===== src/rtl/uart_pkg.sv =====
// Shared UART types and default timing constants.
package uart_pkg;

    localparam int unsigned DEF_CLK_FREQ = 50_000_000;
    localparam int unsigned DEF_BAUD     = 115_200;
    localparam int unsigned DATA_W       = 8;
    localparam int unsigned BIT_IDX_W    = 3;

    // Transmitter frame phases.
    typedef enum logic [1:0] {
        IDLE  = 2'd0,
        START = 2'd1,
        DATA  = 2'd2,
        STOP  = 2'd3
    } state_e;

    // Integer clocks per line bit.
    function automatic int unsigned clks_per_bit(int unsigned clk_freq, int unsigned baud);
        return clk_freq / baud;
    endfunction

endpackage


===== src/rtl/uart_tx_if.sv =====
// Requester-to-transmitter handshake plus the serial line.
interface uart_tx_if;
    import uart_pkg::*;

    logic              start;
    logic [DATA_W-1:0] data;
    logic              tx;
    logic              busy;

    modport master (output start, output data, input tx, input busy);
    modport slave  (input start, input data, output tx, output busy);

endinterface


===== src/rtl/uart_tx.sv =====
// 8N1 UART transmitter: one accepted start sends one frame, tx/busy straight from flops.
module uart_tx
    import uart_pkg::*;
#(
    parameter int unsigned CLK_FREQ = DEF_CLK_FREQ,
    parameter int unsigned BAUD     = DEF_BAUD
) (
    input  logic      clk,
    input  logic      rst_n,
    uart_tx_if.slave  bus
);

    localparam int unsigned CLKS_PER_BIT = clks_per_bit(CLK_FREQ, BAUD);
    localparam int unsigned CNT_W        = (CLKS_PER_BIT < 2) ? 1 : $clog2(CLKS_PER_BIT);

    // A bit period shorter than two clocks cannot be timed by this counter.
    if (CLKS_PER_BIT < 2) begin : g_bad_baud
        $error("uart_tx: CLK_FREQ/BAUD must be at least 2");
    end

    state_e               state_q;
    logic [CNT_W-1:0]     baud_cnt_q;
    logic [BIT_IDX_W-1:0] bit_idx_q;
    logic [DATA_W-1:0]    shift_q;
    logic                 tx_q;
    logic                 busy_q;
    logic                 bit_end_c;

    // Last clock of the current bit period.
    assign bit_end_c = (baud_cnt_q == CNT_W'(CLKS_PER_BIT - 1));

    // Frame sequencer; the shift register always presents the next data bit in bit 0/1.
    always_ff @(posedge clk or negedge rst_n) begin
        if (!rst_n) begin
            state_q    <= IDLE;
            baud_cnt_q <= '0;
            bit_idx_q  <= '0;
            shift_q    <= '0;
            tx_q       <= 1'b1;
            busy_q     <= 1'b0;
        end else begin
            case (state_q)
                IDLE: begin
                    if (bus.start) begin
                        shift_q    <= bus.data;
                        baud_cnt_q <= '0;
                        bit_idx_q  <= '0;
                        tx_q       <= 1'b0;
                        busy_q     <= 1'b1;
                        state_q    <= START;
                    end
                end
                START: begin
                    if (bit_end_c) begin
                        baud_cnt_q <= '0;
                        bit_idx_q  <= '0;
                        tx_q       <= shift_q[0];
                        state_q    <= DATA;
                    end else begin
                        baud_cnt_q <= baud_cnt_q + CNT_W'(1);
                    end
                end
                DATA: begin
                    if (bit_end_c) begin
                        baud_cnt_q <= '0;
                        if (bit_idx_q == BIT_IDX_W'(DATA_W - 1)) begin
                            tx_q    <= 1'b1;
                            state_q <= STOP;
                        end else begin
                            tx_q      <= shift_q[1];
                            shift_q   <= {1'b0, shift_q[DATA_W-1:1]};
                            bit_idx_q <= bit_idx_q + BIT_IDX_W'(1);
                        end
                    end else begin
                        baud_cnt_q <= baud_cnt_q + CNT_W'(1);
                    end
                end
                STOP: begin
                    if (bit_end_c) begin
                        baud_cnt_q <= '0;
                        busy_q     <= 1'b0;
                        state_q    <= IDLE;
                    end else begin
                        baud_cnt_q <= baud_cnt_q + CNT_W'(1);
                    end
                end
                default: begin
                    baud_cnt_q <= '0;
                    bit_idx_q  <= '0;
                    tx_q       <= 1'b1;
                    busy_q     <= 1'b0;
                    state_q    <= IDLE;
                end
            endcase
        end
    end

    assign bus.tx   = tx_q;
    assign bus.busy = busy_q;

endmodule


===== src/flat_wrapper.sv =====
// flat-port wrapper written by rule: the top's interface ports become plain ports
module uart_tx_flat import uart_pkg::*;
#(
    parameter int unsigned CLK_FREQ = DEF_CLK_FREQ,
    parameter int unsigned BAUD     = DEF_BAUD
)
  (clk, rst_n, bus_start, bus_data, bus_tx, bus_busy);
  uart_tx_if bus_i ();
  input  logic clk;
  input  logic rst_n;
  input wire logic [$bits(bus_i.start)-1:0] bus_start;
  input wire logic [$bits(bus_i.data)-1:0] bus_data;
  output wire logic [$bits(bus_i.tx)-1:0] bus_tx;
  output wire logic [$bits(bus_i.busy)-1:0] bus_busy;
  assign bus_i.start = bus_start;
  assign bus_i.data = bus_data;
  assign bus_tx = bus_i.tx;
  assign bus_busy = bus_i.busy;
  uart_tx #(.CLK_FREQ(CLK_FREQ), .BAUD(BAUD)) u_core (.clk(clk), .rst_n(rst_n), .bus(bus_i));
endmodule

===== config.mk =====
export PLATFORM = asap7
export DESIGN_NAME = uart_tx_flat
export DESIGN_NICKNAME = d
export VERILOG_FILES = /design/src/rtl/uart_pkg.sv /design/src/rtl/uart_tx_if.sv /design/src/rtl/uart_tx.sv /design/src/flat_wrapper.sv
export SDC_FILE = /design/constraint.sdc
export NUM_CORES = 1
export LEC_CHECK = 0
export BUFFER_PORTS_ARGS = -buffer_cell BUFx2_ASAP7_75t_R
export CAP_MARGIN = 30
export CORE_ASPECT_RATIO = 1.2
export CORE_MARGIN = 1
export CORE_UTILIZATION = 60
export CORNER = BC
export DETAILED_ROUTE_END_ITERATION = 8
export GPL_TIMING_DRIVEN = 0
export PLACE_DENSITY = 0.85
export SETUP_SLACK_MARGIN = 10.0
export SLEW_MARGIN = 10
export SYNTH_ARGS = -nofsm -noshare
export SYNTH_HDL_FRONTEND = slang
export SYNTH_SLANG_ARGS = --single-unit

===== constraint.sdc =====
# times in ps, capacitances in fF
create_clock -name clk -period 461 [get_ports clk]
set_clock_uncertainty 20 [all_clocks]
set_input_delay 92.2 -clock clk [delete_from_list [all_inputs] [get_ports clk]]
set_output_delay 92.2 -clock clk [all_outputs]
set_load 2 [all_outputs]

==> impl_metrics.csv, run 1 <==
group,metric,value,unit
status,status,"completed",
sta,timing.final.max_slew_violations,0,
critical_path,timing.rr.start,"u_core.baud_cnt_q[5]$_DFFE_PN0P_",
routing,wl_m3,213,um
pwr,ir_drop,0.00602,V
synthesis,post_synth_xor_area_fraction,1.51,%
synthesis,syn-instance-count,158,
sta,timing_worst_slew_pin_value,77.8,ps
synthesis,synth_sequential_area_ratio,42.9,%
critical_path,critical_path.n_buffers_inverters,0,
clocking,tritoncts,"built",
critical_path,r2r_setup_slk,214,ps
critical_path,timing.critical_path.fanout_max,9,
layout,mostFrequentLayoutCells,"DFFASRHQNx1_ASAP7_75t_R, TIEHIx1_ASAP7_75t_R, AO21x1_ASAP7_75t_R",
clocking,max-clock-path-buffers,2,
floorplan,std_cell_rows,23,
routing,number_of_detailed_route_iterations_in_the_first_pass,2,
critical_path,rr_worst_depth,5,
sta,unrepaired_setup_endpoints_after_global_routing,"false",
synthesis,synth_simple_gate_area_share,22.8,%
clocking,setup_fix_bufs_post_cts,0,
critical_path,path_cells,"OR2x6, OR5x2, OAI21x1, AND5x1, AO21x2",
pwr,leak_pwr,11.9,nW
synthesis,avgSynthCellArea,0.134,sq um
synthesis,yosys.cell_types.count,29,
synthesis,synth_adder_area_share,0,%
place,gp_congestion,0.502,
grt,grt.overflow.total,0,
job,max_cap_violations,0,
routing,drt-m2-wl,124,um
routing,post_drt_wl_per_cell,1.54,um
floorplan,height_of_the_chip,8.51,um
critical_path,critical_path.startpoint_type,"flop",
pwr,power_per_cell_area,9680,nW/um^2
critical_path,crit_start,"u_core.baud_cnt_q[5]$_DFFE_PN0P_",
routing,detail_route.vias_per_cell,6.36,
sta,report.final.hold_viol_count,0,
hold_path,min_path_type,"reg -> reg",
synthesis,yosys_most_used_dff,"DFFASRHQNx1_ASAP7_75t_R",
synthesis,synth.ff_latch_count,24,
critical_path,timing.critical_path.arrival,252,ps
grt,grt.total_usage,7.73,%
critical_path,worst_path_dominant_cell_family,"simple AND/OR/NAND/NOR gates",
layout,syn2layout_area_growth,16.6,%
critical_path,reg2reg_to,"u_core.bit_idx_q[0]$_DFFE_PN0P_",
routing,postRouteWirelength,374,um
critical_path,critical_path_cell_count,5,
layout,nFillCells,178,
sta,final.period_utilization,53.7,%
sta,finalSetupTns,0,ps
synthesis,syn_area,21.2,sq um
routing,number_of_drc_violations_after_detailed_routing,0,
place,port-buffer-count,12,
routing,detail_route.iter0.violations,47,
layout,final_net_count,209,
sta,finalSetupViolations,0,
critical_path,worst-setup-path-type,"reg -> reg",
floorplan,chipWidth,7.42,um
sta,fmax,4.04,GHz
layout,regArea,9.10,sq um
routing,m4RoutedLength,31,um
layout,drive_gt1_share,29.4,%
critical_path,end_kind,"flop",
layout,antennaDiodeCount,0,
critical_path,max_stage_delay,59,ps
floorplan,core-area,33.2,sq um
floorplan,die_area,63.2,sq um
synthesis,synth_compound_area_share,26.0,%
routing,maxUsedRoutingLayer,"M5",
grt,grt_start_max_net_pins,25,
grt,grt_pass1_wl,641,um
critical_path,critical_path.slowest_cell,"DFFASRHQNx1_ASAP7_75t_R",
clocking,clock_sink_count,24,
routing,detailroute.via_count,1545,
clocking,postCtsHoldBufs,0,
floorplan,pin_count,13,
clocking,cts.clk_slew.worst_paths,31,ps
clocking,ctsRootBufferMaster,"BUFx2_ASAP7_75t_R",
place,placed_area,24.4,sq um
layout,multi_input_comb_area,10.7,sq um
synthesis,synth.yosys.warnings,1,
clocking,depth_of_the_cts_h_tree,1,
synthesis,ys_async_sr_fraction,100,%
critical_path,worstSetupEndpoint,"u_core.bit_idx_q[0]$_DFFE_PN0P_",
clocking,clock_latency_reported_for_the_late_side_of_the_worst_skew_pair,37,ps
synthesis,main_combinational_cell_family_by_area_after_synthesis,"compound AO/OA/AOI/OAI gates",
sta,relSlewSlack,75.7,%
floorplan,initial_core_util,63.8,%
layout,final_area,24.7,sq um
clocking,postCtsResizedCells,0,
clocking,cts-buffers-inserted,3,
routing,ant_nets,0,
place,place_hpwl,282,um
grt,vias_in_the_first_global_route,1433,
sta,finalWorstPathRequiredPeriod,247,ps
critical_path,required_time_worst_endpoint,466,ps
==> worst reg2reg max path, stage by stage, from the launching register on <==
cell and delay, ps:
DFFASRHQNx1_ASAP7_75t_R 59, OR2x6_ASAP7_75t_R 28, OR5x2_ASAP7_75t_R 49, OAI21x1_ASAP7_75t_R 32, AND5x1_ASAP7_75t_R 35, AO21x2_ASAP7_75t_R 13
==> cells by family after synthesis <==
family	after synthesis
AO/OA/AOI/OAI	54
flip-flops	24
AND/OR/NAND/NOR	51
buffers and inverters	26
XOR/XNOR	2
other	1
==> how the worst min path moves through the flow <==
stage	from	endpoint	slack (ps)	cells after the start
final	u_core.shift_q[7]$_DFFE_PN0P_	u_core.shift_q[7]$_DFFE_PN0P_	29	2
after global routing	u_core.bus.tx$_DFFE_PN1P_	u_core.bus.tx$_DFFE_PN1P_	31	2
after CTS	u_core.shift_q[7]$_DFFE_PN0P_	u_core.shift_q[7]$_DFFE_PN0P_	29	2
after detailed placement	u_core.shift_q[7]$_DFFE_PN0P_	u_core.shift_q[7]$_DFFE_PN0P_	28	2
after global placement	u_core.bus.tx$_DFFE_PN1P_	u_core.bus.tx$_DFFE_PN1P_	28	2
after floorplan	u_core.shift_q[7]$_DFFE_PN0P_	u_core.shift_q[7]$_DFFE_PN0P_	27	2
==> area by class of cell <==
class                           count  share of cell area (%)
Multi-Input combinational cell    107                    43.2
Clock buffer                        3                   0.885
Sequential cell                    24                    36.8
Timing Repair Buffer               12                    3.54
Clock inverter                      1                   0.295
Tap cell                           46                    5.43
Tie cell                           24                    4.25
Buffer                              6                    2.07
Inverter                           20                    3.54
==> power by group <==
| group | internal, W | switching [W] |
|---|---|---|
| Sequential | 0.0000932 | 0.0000193 |
| Combinational | 0.0000484 | 0.0000426 |
| Clock | 0.0000102 | 0.0000252 |
| Total | 0.000152 | 0.0000871 |
==> per-layer routing <==
layer  vias to the layer above  global-route usage, %
M4                           6                   1.72
M3                         101                   18.7
M7                           -                      0
M5                           0                   1.64
M6                           0                      0
M1                         596                      -
M2                         842                   15.0
==> synthesized netlist by cell type (4+ instances only) <==
cell,number,area share (%)
AND2x2_ASAP7_75t_R,5,2.1
AND3x1_ASAP7_75t_R,15,6.2
NOR2x1_ASAP7_75t_R,4,1.7
DFFASRHQNx1_ASAP7_75t_R,24,43
INVx1_ASAP7_75t_R,20,4.1
OR3x1_ASAP7_75t_R,6,2.5
OAI21x1_ASAP7_75t_R,8,4.4
AO21x1_ASAP7_75t_R,23,9.5
BUFx2_ASAP7_75t_R,5,1.7
NAND2x1_ASAP7_75t_R,8,3.3
OR2x2_ASAP7_75t_R,4,1.7
OA21x2_ASAP7_75t_R,17,8.2
==> state kept, by name (all words and copies together) (netlist names) <==
register           flops
u_core.baud_cnt_q      9
u_core.state_q         2
u_core.bus.tx          1
u_core.bit_idx_q       3
u_core.shift_q         8
u_core.bus.busy        1
==> metrics by stage <==
step | hold WS [ps] | setup WS [ps] | cells | utilization, % | total power [W]
2_1_floorplan | 26.7 | 219 | 181 | - | 0.000191
3_3_place_gp | 28.3 | 193 | 239 | 73.5 | 0.000203
3_5_place_dp | 28.4 | 194 | 239 | 73.5 | 0.000205
4_1_cts | 29.5 | 215 | 243 | 74.4 | 0.000239
5_1_grt | 31.2 | 209 | 243 | 74.4 | 0.000246
6_report | 29.5 | 214 | 243 | 74.4 | 0.000239
Power figures use the tool's default switching activity.
==> run 2, diff against run 1 <==
--- a/config.mk
+++ b/config.mk
@@ -5,15 +5,16 @@
 export SDC_FILE = /design/constraint.sdc
 export NUM_CORES = 1
 export LEC_CHECK = 0
+export ABC_AREA = 1
 export BUFFER_PORTS_ARGS = -buffer_cell BUFx2_ASAP7_75t_R
 export CAP_MARGIN = 30
 export CORE_ASPECT_RATIO = 1.2
 export CORE_MARGIN = 1
-export CORE_UTILIZATION = 60
+export CORE_UTILIZATION = 55
 export CORNER = BC
 export DETAILED_ROUTE_END_ITERATION = 8
 export GPL_TIMING_DRIVEN = 0
-export PLACE_DENSITY = 0.85
+export PLACE_DENSITY = 0.81
 export SETUP_SLACK_MARGIN = 10.0
 export SLEW_MARGIN = 10
 export SYNTH_ARGS = -nofsm -noshare
==> constraint.sdc (replaced) <==
# times in ps, capacitances in fF
create_clock -name clk -period 225 [get_ports clk]
set_clock_uncertainty 20 [all_clocks]
set_input_delay 45 -clock clk [delete_from_list [all_inputs] [get_ports clk]]
set_output_delay 45 -clock clk [all_outputs]
set_load 2 [all_outputs]
==> impl_metrics.csv, run 2 <==
group,metric,value,unit
sta,finalWorstPathRequiredPeriod,208,ps
layout,biggestRegsByFlops,"u_core.baud_cnt_q x9, u_core.shift_q x8, u_core.bit_idx_q x3",
floorplan,pin_count,13,
clocking,cts.clk_slew.worst_paths,29,ps
routing,ant_nets,0,
sta,hold_slack,5.28,ps
critical_path,timing.critical_path.arrival,212,ps
sta,timing.final.max_slew_violations,0,
critical_path,required_time_worst_endpoint,229,ps
synthesis,yosys.cell_types.count,33,
floorplan,core-area,45.3,sq um
sta,timing_worst_slew_pin_value,79.7,ps
routing,detailroute.via_count,1632,
status,status,"completed",
clocking,clock_latency_reported_for_the_late_side_of_the_worst_skew_pair,36,ps
grt,vias_in_the_first_global_route,1592,
synthesis,avgSynthCellArea,0.139,sq um
critical_path,worst_path_dominant_cell_family,"simple AND/OR/NAND/NOR gates",
synthesis,synth.yosys.warnings,1,
grt,m4_usage,1.44,%
critical_path,max_stage_delay,55,ps
hold_path,worst_hold_path.num_cells,4,
critical_path,rr_worst_depth,8,
place,place_hpwl,305,um
clocking,cts-buffers-inserted,3,
critical_path,critical_path.startpoint_type,"flop",
synthesis,yosys_most_used_dff,"DFFASRHQNx1_ASAP7_75t_R",
synthesis,synth_top_cell_area_share,35.1,%
sta,fmax,4.81,GHz
critical_path,path_cells,"INVx3, NOR2x2, NAND2x2, INVx2, NAND2x2, AOI21x1, INVx2, AND3x2",
grt,grt_start_max_net_pins,25,
hold_path,holdPathEnd,"u_core.shift_q[7]$_DFFE_PN0P_",
layout,regArea,9.10,sq um
grt,gr_util_m2,13.7,%
grt,grt_pass1_wl,668,um
sta,final.period_utilization,92.3,%
routing,post_drt_wl_per_cell,1.37,um
critical_path,critical_path.slowest_cell,"DFFASRHQNx1_ASAP7_75t_R",
floorplan,std_cell_rows,27,
layout,final_net_count,241,
sta,relSlewSlack,75.1,%
pwr,power_per_cell_area,28300,nW/um^2
sta,final_critical_path_setup_slack,17.3,ps
layout,antennaDiodeCount,0,
clocking,tritoncts,"built",
synthesis,synth.ff_latch_count,24,
clocking,postCtsResizedCells,0,
routing,detail_route.vias_per_cell,5.79,
synthesis,synthMostInstantiatedCell,"INVx1_ASAP7_75t_R",
clocking,max-clock-path-buffers,2,
grt,top_usage_layer_grt,"M3",
synthesis,syn-instance-count,186,
sta,unrepaired_setup_endpoints_after_global_routing,"false",
synthesis,synth_top_area_cell,"DFFASRHQNx1_ASAP7_75t_R",
grt,grt.total_usage,6.58,%
layout,final_common_cell,"INVx1_ASAP7_75t_R",
place,gp_congestion,0.517,
layout,syn2layout_area_growth,15.5,%
routing,number_of_detailed_route_iterations_in_the_first_pass,2,
grt,grt_use_m3,14.7,%
hold_path,min_path_type,"in -> reg",
job,max_cap_violations,0,
synthesis,ys_async_sr_fraction,100,%
floorplan,die_area,78.7,sq um
routing,postRouteWirelength,387,um
routing,detail_route.iter0.violations,28,
layout,nFillCells,251,
pwr,ir_drop,0.00623,V
sta,finalSetupViolations,0,
routing,number_of_drc_violations_after_detailed_routing,0,
critical_path,timing.critical_path.fanout_max,5,
pwr,leak_pwr,15.5,nW
clocking,clock_sink_count,24,
place,port-buffer-count,12,
clocking,ctsRootBufferMaster,"BUFx2_ASAP7_75t_R",
layout,mostFrequentLayoutCells,"INVx1_ASAP7_75t_R, DFFASRHQNx1_ASAP7_75t_R, TIEHIx1_ASAP7_75t_R",
floorplan,initial_core_util,57.3,%
hold_path,source_of_the_worst_hold_timing_path,"bus_data[7]",
critical_path,reg2reg_to,"u_core.baud_cnt_q[4]$_DFFE_PN0P_",
critical_path,worst-setup-path-type,"reg -> reg",
clocking,depth_of_the_cts_h_tree,1,
floorplan,chipWidth,8.27,um
synthesis,synth_sequential_area_ratio,35.1,%
critical_path,end_kind,"flop",
layout,largest_reg_flops,9,
place,placed_area,29.4,sq um
synthesis,largest_cells_by_area_after_synthesis,"DFFASRHQNx1_ASAP7_75t_R, NAND3x1_ASAP7_75t_R, OAI21x1_ASAP7_75t_R",
synthesis,syn_area,25.9,sq um
layout,final_area,29.9,sq um
layout,drive_gt1_share,28.1,%
layout,largest-register,"u_core.baud_cnt_q",
layout,multi_input_comb_area,13.9,sq um
sta,report.final.hold_viol_count,0,
synthesis,synth_top_cells_by_count,"INVx1_ASAP7_75t_R, DFFASRHQNx1_ASAP7_75t_R, OAI21x1_ASAP7_75t_R",
grt,grt.overflow.total,0,
floorplan,height_of_the_chip,9.52,um
critical_path,critical_path.n_buffers_inverters,3,
sta,finalSetupTns,0,ps
critical_path,timing.rr.start,"u_core.baud_cnt_q[1]$_DFFE_PN0P_",
place,detailedPlace.worstSlack,16.5,ps
critical_path,r2r_setup_slk,17,ps
[run 2: changes by cell type after synthesis, moves of 3 or more]
cell	before	now
OA21x2_ASAP7_75t_R	17	0
NAND2x2_ASAP7_75t_R	0	13
NAND3x1_ASAP7_75t_R	0	13
AO21x1_ASAP7_75t_R	23	11
OAI21x1_ASAP7_75t_R	8	17
NOR2x1_ASAP7_75t_R	4	12
INVx2_ASAP7_75t_R	0	7
AOI21x1_ASAP7_75t_R	1	7
OR3x1_ASAP7_75t_R	6	0
BUFx2_ASAP7_75t_R	5	0
INVx1_ASAP7_75t_R	20	25
OR2x2_ASAP7_75t_R	4	0
BUFx6f_ASAP7_75t_R	1	4
NOR2x2_ASAP7_75t_R	0	3
[run 2: report_power, final]
part | total (W) | switching (W) | internal, W
logic | 0.000500 | 0.000289 | 0.000212
registers | 0.000283 | 0.0000525 | 0.000231
clock network | 0.0000645 | 0.0000461 | 0.0000184
[run 2: what timing repair did]
item | CTS | global route
hold buffers | 1 | 0
hold endpoints to repair | 23 | 0
endpoints found under the setup margin | 0 | 1
setup buffers | 0 | 3
[run 2: worst min-delay path: stages]
cell and delay [ps]:
BUFx2_ASAP7_75t_R 10, AND3x1_ASAP7_75t_R 10, INVx1_ASAP7_75t_R 6, OAI21x1_ASAP7_75t_R 5
[run 2: kinds of logic after synthesis]
group                     after synthesis  synth area share, %
and+or+nand+nor                        74                 34.2
xor gates and xnor gates                2                 1.24
buffers and inverters                  43                 11.3
AOI/OAI and AO/OA                      42                 18.0
DFF                                    24                 35.1
other                                   1                0.169
[run 2: layout make-up]
cell class	count	area share, %
buffer	6	3.12
clock buffer	3	0.730
inverter	37	6.67
multi-input combinational	118	46.3
sequential	24	30.4
tap	54	5.26
tie	24	3.51
timing repair buffer	16	4.04
[run 2: metrics by stage]
| step | power [W] | std cells | util, % |
|---|---|---|---|
| 2_1_floorplan | 0.000724 | 209 | - |
| 3_3_place_gp | 0.000769 | 275 | 64.9 |
| 3_5_place_dp | 0.000773 | 275 | 64.9 |
| 4_1_cts | 0.000836 | 279 | 65.6 |
| 5_1_grt | 0.000878 | 282 | 66.2 |
| 6_report | 0.000848 | 282 | 66.2 |
[run 2: how the worst max path moves through the flow]
stage,slack (ps),from,depth (start not counted),endpoint
2_1_floorplan,29,u_core.state_q[0]$_DFFE_PN0P_,8,u_core.bit_idx_q[0]$_DFFE_PN0P_
5_1_grt,13,u_core.baud_cnt_q[5]$_DFFE_PN0P_,7,u_core.baud_cnt_q[4]$_DFFE_PN0P_
3_3_place_gp,18,u_core.baud_cnt_q[3]$_DFFE_PN0P_,6,u_core.baud_cnt_q[4]$_DFFE_PN0P_
3_5_place_dp,16,u_core.baud_cnt_q[3]$_DFFE_PN0P_,6,u_core.baud_cnt_q[4]$_DFFE_PN0P_
6_report,17,u_core.baud_cnt_q[1]$_DFFE_PN0P_,8,u_core.baud_cnt_q[4]$_DFFE_PN0P_
4_1_cts,14,u_core.baud_cnt_q[3]$_DFFE_PN0P_,6,u_core.baud_cnt_q[4]$_DFFE_PN0P_
[run 2: layer usage]
| layer | share of wire [%] | routed length (um) | vias up |
|---|---|---|---|
| M7 | 0 | 0 | - |
| M4 | 5.9 | 23 | 13 |
| M1 | - | - | 657 |
| M3 | 55 | 213 | 57 |
| M2 | 37 | 142 | 905 |
| M5 | 2.1 | 8 | 0 |
| M6 | 0 | 0 | 0 |
==> run 3, diff against run 2 <==
--- a/config.mk
+++ b/config.mk
@@ -10,12 +10,14 @@
 export CAP_MARGIN = 30
 export CORE_ASPECT_RATIO = 1.2
 export CORE_MARGIN = 1
-export CORE_UTILIZATION = 55
+export CORE_UTILIZATION = 60
 export CORNER = BC
 export DETAILED_ROUTE_END_ITERATION = 8
 export GPL_TIMING_DRIVEN = 0
-export PLACE_DENSITY = 0.81
+export MAX_ROUTING_LAYER = M5
+export PLACE_DENSITY = 0.84
 export SETUP_SLACK_MARGIN = 10.0
+export SKIP_CTS_REPAIR_TIMING = 1
 export SLEW_MARGIN = 10
 export SYNTH_ARGS = -nofsm -noshare
 export SYNTH_HDL_FRONTEND = slang
==> constraint.sdc (replaced) <==
# times in ps, capacitances in fF
create_clock -name clk -period 200 [get_ports clk]
set_clock_uncertainty 20 [all_clocks]
set_input_delay 40 -clock clk [delete_from_list [all_inputs] [get_ports clk]]
set_output_delay 40 -clock clk [all_outputs]
set_load 2 [all_outputs]
==> impl_metrics.csv, run 3 (synthesis gave the netlist of run 2 again) <==
group,metric,value,unit
critical_path,end_kind,"flop",
routing,detailroute.via_count,1755,
routing,detail_route.iter0.violations,20,
sta,relSlewSlack,74.7,%
sta,timing_worst_slew_pin_value,81.1,ps
layout,largest-register,"u_core.baud_cnt_q",
critical_path,timing.rr.start,"u_core.state_q[0]$_DFFE_PN0P_",
layout,largest_reg_flops,9,
layout,biggestRegsByFlops,"u_core.baud_cnt_q x9, u_core.shift_q x8, u_core.bit_idx_q x3",
routing,wl_m3,268,um
sta,finalSetupTns,-13.8,ps
layout,drive_gt1_share,35.6,%
layout,syn2layout_area_growth,25.5,%
critical_path,worstSetupEndpoint,"u_core.bus.tx$_DFFE_PN1P_",
pwr,leak_pwr,18.1,nW
status,status,"finished with violations",
clocking,tritoncts,"built",
clocking,clock_sink_count,24,
sta,final_critical_path_setup_slack,-3.06,ps
critical_path,timing.critical_path.fanout_max,10,
routing,number_of_drc_violations_after_detailed_routing,0,
critical_path,rr_worst_depth,6,
clocking,cts.clk_slew.worst_paths,30,ps
sta,unrepaired_setup_endpoints_after_global_routing,"true",
routing,postRouteWirelength,465,um
place,gp_congestion,0.530,
grt,gr_util_m2,14.6,%
routing,m4RoutedLength,27,um
grt,top_usage_layer_grt,"M3",
sta,fmax,4.92,GHz
clocking,ctsRootBufferMaster,"BUFx2_ASAP7_75t_R",
grt,grt.total_usage,9.33,%
clocking,max-clock-path-buffers,2,
job,max_cap_violations,0,
critical_path,critical_path.startpoint_type,"flop",
grt,grt.overflow.total,0,
pwr,design_power_total,0.00106,W
status,failed_checks,"setup timing",
floorplan,std_cell_rows,26,
critical_path,max_stage_delay,67,ps
place,place_hpwl,310,um
floorplan,pin_count,13,
clocking,clock_latency_reported_for_the_late_side_of_the_worst_skew_pair,37,ps
grt,vias_in_the_first_global_route,1578,
place,port-buffer-count,12,
critical_path,r2r_setup_slk,-3,ps
layout,final_net_count,259,
sta,report.final.hold_viol_count,0,
floorplan,initial_core_util,62.2,%
pwr,power_per_cell_area,32600,nW/um^2
critical_path,worst-setup-path-type,"reg -> reg",
critical_path,reg2reg_to,"u_core.bus.tx$_DFFE_PN1P_",
layout,antennaDiodeCount,0,
clocking,depth_of_the_cts_h_tree,1,
sta,finalSetupViolations,9,
sta,timing.final.max_slew_violations,0,
critical_path,crit_start,"u_core.state_q[0]$_DFFE_PN0P_",
routing,ant_nets,0,
pwr,ir_drop,0.00688,V
floorplan,die_area,73.6,sq um
sta,finalWorstPathRequiredPeriod,203,ps
grt,grt_start_max_net_pins,25,
hold_path,min_path_type,"in -> async",
layout,nFillCells,194,
layout,final_common_cell,"INVx1_ASAP7_75t_R",
grt,m4_usage,1.27,%
routing,number_of_detailed_route_iterations_in_the_first_pass,2,
critical_path,path_cells,"BUFx6f, AND3x4, AOI21x1, BUFx3, NAND3x1, NAND2x1",
critical_path,timing.critical_path.arrival,207,ps
layout,mostFrequentLayoutCells,"INVx1_ASAP7_75t_R, DFFASRHQNx1_ASAP7_75t_R, TIEHIx1_ASAP7_75t_R",
floorplan,chipWidth,8.00,um
critical_path,required_time_worst_endpoint,204,ps
routing,post_drt_wl_per_cell,1.56,um
routing,detail_route.vias_per_cell,5.87,
sta,final.period_utilization,102,%
grt,grt_pass1_wl,694,um
routing,drt-m2-wl,159,um
floorplan,height_of_the_chip,9.20,um
clocking,cts-buffers-inserted,3,
critical_path,critical_path.slowest_cell,"DFFASRHQNx1_ASAP7_75t_R",
floorplan,core-area,41.7,sq um
grt,grt_use_m3,16.5,%
[run 3: cell count changes in the layout (fill, tap and decap cells not counted), moves of 2 or more]
cell / delta
BUFx3_ASAP7_75t_R: +14
BUFx6f_ASAP7_75t_R: +3
NOR2x1_ASAP7_75t_R: -2
NOR2x2_ASAP7_75t_R: +2
[run 3: how the worst min path moves through the flow]
stage	start	cells past startpoint	endpoint
global placement	u_core.bus.busy$_DFFE_PN0P_	1	u_core.bus.busy$_DFFE_PN0P_
floorplan	rst_n	0	u_core.bus.tx$_DFFE_PN1P_
detailed placement	u_core.bus.busy$_DFFE_PN0P_	1	u_core.bus.busy$_DFFE_PN0P_
global route	rst_n	2	u_core.baud_cnt_q[2]$_DFFE_PN0P_
CTS	rst_n	1	u_core.bit_idx_q[1]$_DFFE_PN0P_
finish	rst_n	2	u_core.bit_idx_q[1]$_DFFE_PN0P_
[run 3: layer usage]
metal | up-vias | part of all wire, %
M7 | - | 0
M5 | 0 | 2.2
M6 | 0 | 0
M2 | 972 | 34
M1 | 693 | -
M4 | 12 | 5.8
M3 | 78 | 58
[run 3: cell type report]
| class | instances | area (sq um) | area share [%] |
|---|---|---|---|
| inverter | 37 | 2.20 | 6.77 |
| buffer | 6 | 0.933 | 2.87 |
| tie | 24 | 1.05 | 3.23 |
| clock buffer | 4 | 0.394 | 1.21 |
| timing repair buffer | 34 | 2.95 | 9.05 |
| tap | 52 | 1.52 | 4.66 |
| multi-input combinational | 118 | 14.4 | 44.3 |
| sequential | 24 | 9.10 | 28.0 |
[run 3: power breakdown]
group | switching (W) | internal (W) | leakage [nW]
clock network | 0.0000562 | 0.0000431 | 0.283
registers | 0.0000612 | 0.000260 | 2.66
logic | 0.000355 | 0.000286 | 15.2
[run 3: critical path, delay by kind of cell, from the launching register on]
family                 cells  cell delay [ps]
AOI/OAI and AO/OA          1               18
and+or+nand+nor            3               39
buffers and inverters      2               43
DFF                        1               67
[run 3: per-stage QoR]
stage | instance area (sq um) | utilization, % | std cells | setup slack [ps] | hold WS, ps
2_1_floorplan | 27.0 | - | 209 | 6.17 | -5.79
3_3_place_gp | 29.4 | 70.6 | 273 | -3.53 | 18.1
3_5_place_dp | 29.4 | 70.6 | 273 | -6.41 | 18.4
4_1_cts | 29.8 | 71.5 | 277 | -13.1 | -8.92
5_1_grt | 32.5 | 78.0 | 299 | -8.67 | 2.09
6_report | 32.5 | 78.0 | 299 | -3.06 | 2.13
